<file path="src/rtl/loctag_phy_pkg.sv">
// loctag_phy_pkg: shared constants, ADC FSM state type and the serial CRC-32 step
// used by the loctag_phy backscatter PHY slice.
package loctag_phy_pkg;

    localparam logic [31:0] CRC32_POLY     = 32'h04C11DB7;
    localparam int unsigned ADC_FRAME_BITS = 16;
    localparam int unsigned ADC_DATA_LSB   = 4;
    localparam int unsigned ADC_DATA_MSB   = 11;
    localparam int unsigned ADC_DATA_W     = ADC_DATA_MSB - ADC_DATA_LSB + 1;

    typedef enum logic [1:0] {
        IDLE  = 2'd0,
        CONV  = 2'd1,
        QUIET = 2'd2
    } adc_state_e;

    // One MSB-first CRC-32 shift: zero init, no reflection, no final inversion.
    function automatic logic [31:0] crc32_step(input logic [31:0] crc, input logic bit_in);
        logic fb;
        fb = bit_in ^ crc[31];
        return {crc[30:0], 1'b0} ^ (fb ? CRC32_POLY : 32'h0);
    endfunction

endpackage

</file>
<file path="src/rtl/loctag_adc_if.sv">
// loctag_adc_if: serial ADC master. Runs 16 SCLK periods per conversion with
// chip select low, samples data on each SCLK rise and publishes bits 4..11.
module loctag_adc_if
    import loctag_phy_pkg::*;
#(
    parameter int unsigned ADC_DIV = 4
) (
    input  logic                  i_clk,
    input  logic                  i_rst_n,
    input  logic                  i_start,
    input  logic                  i_so,
    output logic                  o_cs,
    output logic                  o_sclk,
    output logic                  o_eoc,
    output logic [ADC_DATA_W-1:0] o_data
);

    localparam int unsigned HALF = ADC_DIV / 2;
    localparam int unsigned CW   = $clog2(ADC_DIV);
    localparam int unsigned BW   = $clog2(ADC_FRAME_BITS);
    // After a full frame, bit i of the frame sits at shift position FRAME-1-i.
    localparam int unsigned DATA_TOP = ADC_FRAME_BITS - 1 - ADC_DATA_LSB;

    adc_state_e                r_state;
    adc_state_e                w_state_nxt;
    logic [CW-1:0]             r_div_cnt;
    logic [BW-1:0]             r_bit_cnt;
    logic [ADC_FRAME_BITS-1:0] r_shift;
    logic [ADC_FRAME_BITS-1:0] w_shift_nxt;
    logic                      r_eoc;
    logic [ADC_DATA_W-1:0]     r_data;
    logic                      w_div_last;
    logic                      w_bit_last;
    logic                      w_sample;
    logic                      w_done;

    assign w_div_last = (r_div_cnt == CW'(ADC_DIV - 1));
    assign w_bit_last = (r_bit_cnt == BW'(ADC_FRAME_BITS - 1));
    assign w_sample   = (r_state == CONV) && (r_div_cnt == CW'(HALF));
    assign w_done     = (r_state == CONV) && w_div_last && w_bit_last;
    assign o_eoc      = r_eoc;
    assign o_data     = r_data;

    // Next-state decode and chip-select / serial-clock generation.
    always_comb begin
        w_state_nxt = r_state;
        o_cs        = 1'b1;
        o_sclk      = 1'b1;
        case (r_state)
            IDLE: begin
                if (i_start) w_state_nxt = CONV;
            end
            CONV: begin
                o_cs   = 1'b0;
                o_sclk = (r_div_cnt >= CW'(HALF));
                if (w_div_last && w_bit_last) w_state_nxt = QUIET;
            end
            QUIET: begin
                if (w_div_last) w_state_nxt = IDLE;
            end
            default: w_state_nxt = IDLE;
        endcase
    end

    // Shift register input: the frame enters MSB first, one bit per SCLK rise.
    always_comb begin
        w_shift_nxt = r_shift;
        if (w_sample) w_shift_nxt = {r_shift[ADC_FRAME_BITS-2:0], i_so};
    end

    // State register plus SCLK divider and bit counters.
    always_ff @(posedge i_clk or negedge i_rst_n) begin
        if (!i_rst_n) begin
            r_state   <= IDLE;
            r_div_cnt <= '0;
            r_bit_cnt <= '0;
        end else begin
            r_state <= w_state_nxt;
            // Leaving CONV or QUIET only happens on the last divider count,
            // so a wrap on w_div_last also realigns the divider per state.
            if (r_state == IDLE || w_div_last) r_div_cnt <= '0;
            else                               r_div_cnt <= r_div_cnt + 1'b1;
            if (r_state != CONV || (w_div_last && w_bit_last)) r_bit_cnt <= '0;
            else if (w_div_last)                               r_bit_cnt <= r_bit_cnt + 1'b1;
        end
    end

    // Sample capture and result publication with the end-of-conversion pulse.
    always_ff @(posedge i_clk or negedge i_rst_n) begin
        if (!i_rst_n) begin
            r_shift <= '0;
            r_eoc   <= 1'b0;
            r_data  <= '0;
        end else begin
            r_shift <= w_shift_nxt;
            r_eoc   <= w_done;
            // Taken from the next shift value so a sample on the final cycle
            // (ADC_DIV == 2) is already included.
            if (w_done) r_data <= w_shift_nxt[DATA_TOP -: ADC_DATA_W];
        end
    end

endmodule

</file>
<file path="src/rtl/loctag_phy.sv">
// loctag_phy: backscatter tag PHY slice -- serial ADC interface, DBPSK
// phase-invert modulator and serial CRC-32 generator, all independent.
// Optional build macro LOCTAG_PHY_SCRAMBLER_EN adds the x^7+x^4+1 scrambler
// ahead of the differential encoder.
module loctag_phy
    import loctag_phy_pkg::*;
#(
    parameter int unsigned ADC_DIV = 4
) (
    input  logic                  clk,
    input  logic                  reset,
    input  logic                  adc_start,
    output logic                  adc_cs,
    output logic                  adc_sclk,
    input  logic                  adc_so,
    output logic                  adc_eoc,
    output logic [ADC_DATA_W-1:0] adc_data,
    input  logic                  sym_tick,
    input  logic                  mod_enable,
    input  logic                  mod_in,
    output logic                  mod_out,
    input  logic                  crc_tick,
    input  logic                  crc_enable,
    input  logic                  crc_in,
    output logic [31:0]           fcs
);

    logic        r_mod_out;
    logic [31:0] r_fcs;
    logic        w_mod_b;

    assign mod_out = r_mod_out;
    assign fcs     = r_fcs;

    loctag_adc_if #(
        .ADC_DIV (ADC_DIV)
    ) u_adc_if (
        .i_clk   (clk),
        .i_rst_n (reset),
        .i_start (adc_start),
        .i_so    (adc_so),
        .o_cs    (adc_cs),
        .o_sclk  (adc_sclk),
        .o_eoc   (adc_eoc),
        .o_data  (adc_data)
    );

`ifdef LOCTAG_PHY_SCRAMBLER_EN
    logic [6:0] r_st;

    assign w_mod_b = mod_in ^ r_st[3] ^ r_st[6];

    // Scrambler state advances once per symbol; cleared while disabled.
    always_ff @(posedge clk or negedge reset) begin
        if (!reset)        r_st <= '0;
        else if (sym_tick) r_st <= mod_enable ? {r_st[5:0], w_mod_b} : '0;
    end
`else
    assign w_mod_b = mod_in;
`endif

    // Differential encoder: a 1 bit flips the reflect-switch phase.
    always_ff @(posedge clk or negedge reset) begin
        if (!reset)        r_mod_out <= 1'b0;
        else if (sym_tick) r_mod_out <= mod_enable ? (r_mod_out ^ w_mod_b) : 1'b0;
    end

    // Serial CRC-32, one data bit per strobe; disabled strobes clear it.
    always_ff @(posedge clk or negedge reset) begin
        if (!reset)        r_fcs <= '0;
        else if (crc_tick) r_fcs <= crc_enable ? crc32_step(r_fcs, crc_in) : '0;
    end

endmodule

</file>
<file path="config.mk">
export PLATFORM = asap7
export DESIGN_NAME = loctag_phy
export DESIGN_NICKNAME = d
export VERILOG_FILES = /design/src/rtl/loctag_phy_pkg.sv /design/src/rtl/loctag_adc_if.sv /design/src/rtl/loctag_phy.sv
export SDC_FILE = /design/constraint.sdc
export NUM_CORES = 1
export LEC_CHECK = 0
export BUFFER_PORTS_ARGS = -buffer_cell BUFx2_ASAP7_75t_R
export CORE_MARGIN = 1
export CORE_UTILIZATION = 27
export CORNER = TC
export DETAILED_ROUTE_END_ITERATION = 8
export MAX_ROUTING_LAYER = M5
export PLACE_DENSITY = 0.53
export REMOVE_ABC_BUFFERS = 1
export SYNTH_ARGS = -nofsm -noshare
export SYNTH_HDL_FRONTEND = slang
export SYNTH_HIERARCHICAL = 1
export SYNTH_MINIMUM_KEEP_SIZE = 0
export SYNTH_SLANG_ARGS = --single-unit
</file>
<file path="constraint.sdc">
# times in ps, capacitances in fF
create_clock -name clk -period 300 [get_ports clk]
set_clock_uncertainty 5 [all_clocks]
set_input_delay 30 -clock clk [delete_from_list [all_inputs] [get_ports clk]]
set_output_delay 30 -clock clk [all_outputs]
set_load 10 [all_outputs]
</file>
==> impl_metrics.tcl, run 1 <==
set metrics [dict create \
    status "completed" \
    synth_top_cell_area_share_pct 55.70 \
    crit_path_end_kind "primary output" \
    gp_congestion 0.5606 \
    max_stage_delay_ps 62 \
    r2r-start "u_adc_if/r_bit_cnt[0]" \
    cts_setup_buffers 0 \
    cts_inserted_buffers 9 \
    crit_path_cell_trace "BUFx3, INVx1, OR3x1, BUFx2" \
    num_vias 2830 \
    rows 46 \
    fmax_mhz 3484 \
    dp_hpwl_um 568.6 \
    clk_path_buf_depth 2 \
    syn2layout_area_growth_pct 25.53 \
    cts_tree "done" \
    wirelength_um 831 \
    grt_overflow_total 0 \
    wl_per_cell_um 1.696 \
    crit_type "flop to primary output" \
    synth_area_um2 42.20 \
    grt_max_degree 40 \
    hp-class "input pin to flop" \
    ios 54 \
    via_per_inst 5.776 \
    dieArea_um2 210.3 \
    clock_latency_ps 63 \
    min_to "fcs[2]" \
    die-width_um 14.50 \
    dr_wl_m4_um 53 \
    cts_htree_levels 3 \
    path_clk_slew_ps 21 \
    crit_required_ps 265 \
    worst_slew_pin_slew_ps 106.3 \
    cellPowerDensity_nw_per_um2 16300 \
    startpoint_type "flop" \
    cts.hold.buffers_added 8 \
    die_h_um 14.50 \
    final_cell_mix "BUFx2, DFFASRHQNx1, TIEHIx1" \
    slew_headroom_pct 66.78 \
    report.final.hold_viol_count 0 \
    ys_seq_elements 62 \
    synth.largest_area_cell "DFFASRHQNx1" \
    maxCapViolations 0 \
    synth.distinct_cells 29 \
    grt_pass1_vias 2664 \
    ys_seq_area_share_pct 55.70 \
    drv_slew 0 \
    core_um2 154.9 \
    root_buffer "BUFx4" \
    setup_tns_ps 0 \
    drc_errors 0 \
    cpMaxStageDelayCell "DFFASRHQNx1" \
    final_antenna_net_count 0 \
    cp_data_arrival_time_ps 252 \
    finalNetCount 404 \
    m2Wirelength_um 342 \
    whs_path_depth 2 \
    ff2ff_setup_slack_ps 34 \
    numClockSinks 62 \
    antenna_cells 0 \
    holdCritStartpoint "crc_tick" \
    initial_core_util_pct 27.24 \
    grt_pass1_wl_um 1362 \
    rr_worst_depth 4 \
    dr.pass1.iters 4 \
    final_common_cell "BUFx2" \
    power.leakage_nw 34.89 \
    period_minus_slack_ps 287.0 \
    rsz0062_at_grt "no" \
    portBuffers 53 \
    grt_use_total_pct 6.699 \
    finalCritPeriodShare_pct 95.68 \
    path_max_fanout 9 \
    post_cts_resized 0 \
    yosys_warnings 33 \
    syn-instance-count 267 \
    drive_above_1_share_pct 30.65 \
    reg2reg_to "u_adc_if/o_data[2]" \
    fin_util_pct 34.19 \
    ir_drop_mv 2.910 \
    m3RoutedLength_um 393 \
    synth.avg_cell_area_um2 0.1580 \
    drt_iter0_drc 31 \
    setup_violations 0 \
    synthTopCellsByArea "DFFASRHQNx1, INVx1, OAI22x1" \
]
power by group:
part           leakage [nW]  internal, mW  switching (mW)  total, mW
sequential             10.2         0.275          0.0404      0.315
combinational          22.8         0.141           0.233      0.374
clock                  1.92        0.0859          0.0881      0.174
metrics by stage:
| stage | area, µm² | worst slack [ps] | std cells | power [mW] | hold WS [ps] |
|---|---|---|---|---|---|
| after floorplan | 43.29 | 18.35 | 312 | 0.6139 | 3.837 |
| after global placement | 50.65 | 38.97 | 465 | 0.6914 | 46.21 |
| after detailed placement | 50.65 | 36.71 | 465 | 0.6945 | 46.73 |
| after CTS | 52.82 | 10.17 | 488 | 0.8706 | 0.9730 |
| after global routing | 52.97 | 0.4566 | 490 | 0.8985 | 2.470 |
| final | 52.97 | 12.97 | 490 | 0.8633 | 5.903 |
registers in the layout, summed over array words and instances (netlist names):
register,count
u_adc_if/r_shift,12
u_adc_if/o_eoc,1
u_adc_if/r_div_cnt,2
u_adc_if/o_data,8
fcs,32
u_adc_if/r_bit_cnt,4
mod_out,1
u_adc_if/r_state,2
layout make-up:
type,instances,area (µm²)
tie cells,62,2.712
clock buffers,12,1.371
repair buffers,71,5.409
clock inverters,3,0.2187
inverters,55,2.420
well taps,92,2.683
multi-input cells,133,14.65
fillers,727,102.0
flip-flops and latches,62,23.50
Yosys cell counts:
cell,count
DFFASRHQNx1,62
INVx1,54
AND3x1,22
AO21x1,20
OAI22x1,14
AND2x2,10
XNOR2x1,9
AND5x1,8
AO21x2,8
AOI21x1,8
BUFx2,7
NAND2x1,7
OA21x2,7
XNOR2x2,5
BUFx3,4
OR3x1,3
BUFx6f,2
OAI21x1,2
OR4x1,2
OR5x1,2
TIEHIx1,2
XOR2x2,2
AND4x1,1
BUFx12f,1
BUFx4f,1
INVx2,1
OA211x2,1
OR2x2,1
OR4x2,1
worst max-delay path by stage:
| stage | cells after the start | endpoint | slack [ps] | from |
|---|---|---|---|---|
| after floorplan | 4 | u_adc_if/o_data[0] | 18 | u_adc_if/r_div_cnt[0] |
| after global placement | 4 | u_adc_if/o_data[2] | 39 | u_adc_if/r_bit_cnt[0] |
| after detailed placement | 4 | u_adc_if/o_data[2] | 37 | u_adc_if/r_bit_cnt[0] |
| after CTS | 4 | adc_sclk | 10 | u_adc_if/r_div_cnt[1] |
| after global routing | 4 | adc_sclk | 0.5 | u_adc_if/r_div_cnt[1] |
| final | 4 | adc_sclk | 13 | u_adc_if/r_div_cnt[1] |
critical path: cells and delay by family (launching register included):
kind                   cells  cell delay [ps]
DFF                        1               62
buffers and inverters      3               92
and+or+nand+nor            1               35
metal layers:
layer  vias to the layer above  global-route usage, %  part of all wire, %
M1                        1046                      -                    -
M2                        1618                  11.24                   41
M3                         123                  9.570                   47
M4                          43                  1.981                  6.4
M5                           0                  2.596                  5.1
M6                           0                      -                    0
M7                           -                      -                    0
cell families after synthesis:
| kind of cell | after synthesis | synth area share [%] |
|---|---|---|
| compound gates | 60 | 15.65 |
| simple gates | 57 | 12.68 |
| buf+inv | 70 | 9.364 |
| xor+xnor | 16 | 6.393 |
| other cells | 2 | 0.2073 |
| flops | 62 | 55.70 |
Note: power is estimated with default switching activity, not from simulation.
==> run 2: changes to the inputs <==
==> constraint.sdc (replaced) <==
# times in ps, capacitances in fF
create_clock -name clk -period 370 [get_ports clk]
set_clock_uncertainty 5 [all_clocks]
set_input_delay 37 -clock clk [delete_from_list [all_inputs] [get_ports clk]]
set_output_delay 37 -clock clk [all_outputs]
set_load 10 [all_outputs]
==> run 2 against run 1 <==
Cell count decreased by 1.2%. Register-to-register slack improved by 30 ps. Count of clock-buffer cells in the layout increased by 3. Worst hold slack improved by 0.066 ps. Combinational power decreased by 23%. Cell area decreased by 0.52%. First-iteration DRC count increased by 61%. Non-clock buffer count decreased by 7. Global-route usage decreased by 0.24 points. Core utilization decreased by 0.18 points.
==> impl_metrics.tcl, run 2 (synthesis results as in run 1) <==
set metrics [dict create \
    via_per_inst 5.764 \
    path_max_fanout 12 \
    finalWorstSetupSlack_ps 47.86 \
    fin_cells 484 \
    portBuffers 53 \
    grt_use_total_pct 6.463 \
    final_common_cell "BUFx2" \
    gp_congestion 0.5523 \
    ios 54 \
    post_cts_resized 0 \
    power.leakage_nw 34.46 \
    cts_inserted_buffers 9 \
    cts_htree_levels 3 \
    grt_pass1_wl_um 1317 \
    power.total_mw 0.7145 \
    rows 46 \
    drc_errors 0 \
    max_stage_delay_ps 80 \
    grt_overflow_total 0 \
    hp-class "input pin to flop" \
    crit_type "flop to primary output" \
    worst_slew_pin_slew_ps 167.1 \
    syn2layout_area_growth_pct 24.88 \
    maxCapViolations 0 \
    path_clk_slew_ps 20 \
    dp_slack_ps 66.64 \
    drv_slew 0 \
    rsz0062_at_grt "no" \
    whs_ps 5.968 \
    setup_violations 0 \
    cts_tree "done" \
    final_antenna_net_count 0 \
    cpMaxStageDelayCell "DFFASRHQNx1" \
    finalNetCount 397 \
    antenna_cells 0 \
    core_um2 154.9 \
    initial_core_util_pct 27.24 \
    die_h_um 14.50 \
    path_buf_inv 3 \
    dp_hpwl_um 555.8 \
    dieArea_um2 210.3 \
    fin_util_pct 34.01 \
    status "completed" \
    cts.hold.buffers_added 8 \
    dpl_cell_area_um2 50.16 \
    wirelength_um 807 \
    crit_path_end_kind "primary output" \
    numClockSinks 62 \
    largest_reg_flops 32 \
    root_buffer "BUFx4" \
    cellPowerDensity_nw_per_um2 13560 \
    dp_cells 460 \
    die-width_um 14.50 \
    clk_path_buf_depth 2 \
    report.final.hold_viol_count 0 \
    fmax_mhz 3104 \
    drt_iter0_drc 50 \
    drive_above_1_share_pct 29.59 \
    critPathTopFamily "buffers and inverters" \
    num_vias 2790 \
    dr.pass1.iters 3 \
    grt_pass1_vias 2637 \
    clock_latency_ps 61 \
    crit_required_ps 328 \
    final_cell_mix "BUFx2, DFFASRHQNx1, TIEHIx1" \
    setup_tns_ps 0 \
    startpoint_type "flop" \
    slew_headroom_pct 47.78 \
    cp_data_arrival_time_ps 280 \
    finalCritPeriodShare_pct 87.07 \
    final_area_um2 52.69 \
    crit_path_cell_trace "INVx1, AND2x2, INVx1, BUFx2" \
    crit_top_cell "INVx1" \
    grt_max_degree 39 \
    wl_per_cell_um 1.667 \
    cts_setup_buffers 0 \
    period_minus_slack_ps 322.1 \
    ir_drop_mv 2.168 \
]
[run 2: changes by cell type in the layout (fill, tap and decap cells not counted)]
cell and delta:
BUFx10 +3, BUFx6f -1, INVx3 -2, BUFx8 -1, BUFx2 -1, BUFx3 -4
[run 2: area by class of cell]
type                    count  area (µm²)
well taps                  92       2.683
flip-flops and latches     62       23.50
multi-input cells         133       14.65
clock inverters             1     0.07290
inverters                  55       2.420
fillers                   759       102.2
repair buffers             64       4.768
tie cells                  62       2.712
clock buffers              15       1.881
[run 2: report_power, final]
part | total, mW | switching, mW | internal, mW
clock network | 0.166 | 0.0709 | 0.0948
logic | 0.287 | 0.179 | 0.109
registers | 0.261 | 0.0384 | 0.223
total | 0.715 | 0.288 | 0.426
[run 2: path summary, 6_finish.rpt]
path                                       from                   end  slack (ps)  depth (start not counted)
min in group asynchronous                 reset   u_adc_if/r_shift[9]          11                          3
max in group asynchronous                 reset               fcs[22]         259                          4
max                         u_adc_if/r_state[0]                adc_cs          48                          4
min                                  mod_enable               mod_out           6                          3
min reg2reg                u_adc_if/r_shift[11]  u_adc_if/r_shift[11]          51                          1
max reg2reg                 u_adc_if/r_state[1]    u_adc_if/o_data[0]          63                          4
[run 2: routing by layer]
metal / GRT usage, % / up-vias / wire length, µm
M1: - / 1035 / -
M2: 11.27 / 1593 / 342
M3: 8.832 / 116 / 371
M4: 1.792 / 46 / 47
M5: 2.695 / 0 / 45
M6: - / 0 / 0
M7: - / - / 0
[run 2: worst register-to-register path, stage by stage, from the launching register on]
cell and delay, ps:
DFFASRHQNx1 87, INVx1 39, OR4x1 97, AOI21x1 38, AO21x2 25
==> run 3: changes to the inputs <==
--- a/config.mk
+++ b/config.mk
@@ -11,7 +11,7 @@
 export CORNER = TC
 export DETAILED_ROUTE_END_ITERATION = 8
 export MAX_ROUTING_LAYER = M5
-export PLACE_DENSITY = 0.53
+export PLACE_DENSITY_LB_ADDON = 0.12
 export REMOVE_ABC_BUFFERS = 1
 export SYNTH_ARGS = -nofsm -noshare
 export SYNTH_HDL_FRONTEND = slang
==> run 3 against run 2 <==
Sequential share of layout area fell by 0.29 points. First-iteration DRC count fell by 26%. Non-clock buffer count rose by 3. Fmax rose by 5.1%. Cell area rose by 0.66%. Core utilization rose by 0.23 points. Die area did not move. Combinational power rose by 4%.
==> impl_metrics.tcl, run 3 (synthesis results as in run 1) <==
set metrics [dict create \
    setup_violations 0 \
    die-width_um 14.50 \
    cts_tree "done" \
    m2Wirelength_um 373 \
    m3RoutedLength_um 380 \
    power.leakage_nw 35.16 \
    root_buffer "BUFx4" \
    grt_max_degree 31 \
    final_cell_mix "DFFASRHQNx1, TIEHIx1, BUFx2" \
    power.total_mw 0.7289 \
    cts.hold.buffers_added 6 \
    dieArea_um2 210.3 \
    numClockSinks 62 \
    grt_pass1_wl_um 1364 \
    clock_latency_ps 62 \
    drv_slew 0 \
    worst_slew_pin_slew_ps 160.7 \
    via_per_inst 5.811 \
    antenna_cells 0 \
    period_minus_slack_ps 306.4 \
    path_clk_slew_ps 21 \
    cts_inserted_buffers 9 \
    fmax_mhz 3264 \
    crit_type "flop to primary output" \
    grt_use_total_pct 6.772 \
    dr.pass1.iters 3 \
    drc_errors 0 \
    crit_path_cell_trace "INVx1, OR3x1, BUFx2" \
    maxCapViolations 0 \
    initial_core_util_pct 27.24 \
    rsz0062_at_grt "no" \
    wl_per_cell_um 1.721 \
    cellPowerDensity_nw_per_um2 13740 \
    cpMaxStageDelayCell "DFFASRHQNx1" \
    num_vias 2830 \
    crit_path_end_kind "primary output" \
    path_buf_inv 2 \
    slew_headroom_pct 49.77 \
    grt_overflow_total 0 \
    syn2layout_area_growth_pct 25.71 \
    setup_tns_ps 0 \
    crit_required_ps 328 \
    cts_htree_levels 3 \
    gp_congestion 0.5506 \
    dr_wl_m4_um 37 \
    hp-class "input pin to flop" \
    status "completed" \
    drt_iter0_drc 37 \
    largest_reg_flops 32 \
    ios 54 \
    report.final.hold_viol_count 0 \
    grt_pass1_vias 2707 \
    startpoint_type "flop" \
    critPathTopFamily "flip-flops" \
    final_antenna_net_count 0 \
    portBuffers 53 \
    die_h_um 14.50 \
    finalNetCount 400 \
    rows 46 \
    path_max_fanout 9 \
    final_area_um2 53.04 \
    cts_setup_buffers 0 \
    clk_path_buf_depth 2 \
    core_um2 154.9 \
    dpl_cell_area_um2 50.51 \
    finalCritPeriodShare_pct 82.80 \
    max_stage_delay_ps 85 \
    dp_hpwl_um 576.1 \
    cp_data_arrival_time_ps 264 \
    n_fill_cell 771 \
    post_cts_resized 0 \
    wirelength_um 838 \
    drive_above_1_share_pct 30.13 \
    ir_drop_mv 2.619 \
]
## run 3: cell count changes in the layout (fill, tap and decap cells not counted)
cell,delta
BUFx2,-2
BUFx8,+2
BUFx3,+4
BUFx10,-1
## run 3: per-layer routing
layer | share of wire, % | global-route usage, %
M2 | 45 | 11.86
M6 | 0 | -
M4 | 4.4 | 1.453
M3 | 45 | 9.338
M7 | 0 | -
M5 | 5.6 | 3.108
## run 3: final timing paths
path	from	to	slack (ps)	cells past startpoint
max	u_adc_if/r_div_cnt[1]	adc_sclk	64	3
min	mod_in	mod_out	5	3
max reg2reg	u_adc_if/r_div_cnt[1]	u_adc_if/o_data[7]	89	4
min reg2reg	fcs[8]	fcs[8]	51	1
max in group asynchronous	reset	fcs[18]	260	3
min in group asynchronous	reset	fcs[21]	8	2
## run 3: per-stage QoR
step                std cells  hold slack (ps)  setup WS [ps]  util [%]
floorplan                 312            10.84          88.35         -
global placement          464            51.86          92.60     32.60
detailed placement        464            52.43          89.22     32.60
CTS                       486            1.131          60.85     34.19
global route              487           0.2591          48.52     34.24
finish                    487            5.089          63.63     34.24
## run 3: worst register-to-register path: stages, from the launching register on
cell and delay, ps:
DFFASRHQNx1 86, OR5x1 69, OR4x2 64, AND2x2 29, AO21x2 24
## run 3: cell type report
class / count / area, µm² / share of cell area [%]
tie: 62 / 2.712 / 5.113
clock inverter: 1 / 0.07290 / 0.1374
inverter: 55 / 2.420 / 4.563
clock buffer: 15 / 1.954 / 3.683
sequential: 62 / 23.50 / 44.31
multi-input combinational: 133 / 14.65 / 27.63
tap: 92 / 2.683 / 5.058
timing repair buffer: 67 / 5.045 / 9.511
## run 3: power breakdown
part	internal [mW]	total, mW	switching, mW
clock	0.0989	0.171	0.0723
sequential	0.223	0.259	0.0363
combinational	0.114	0.298	0.185
total	0.436	0.729	0.293
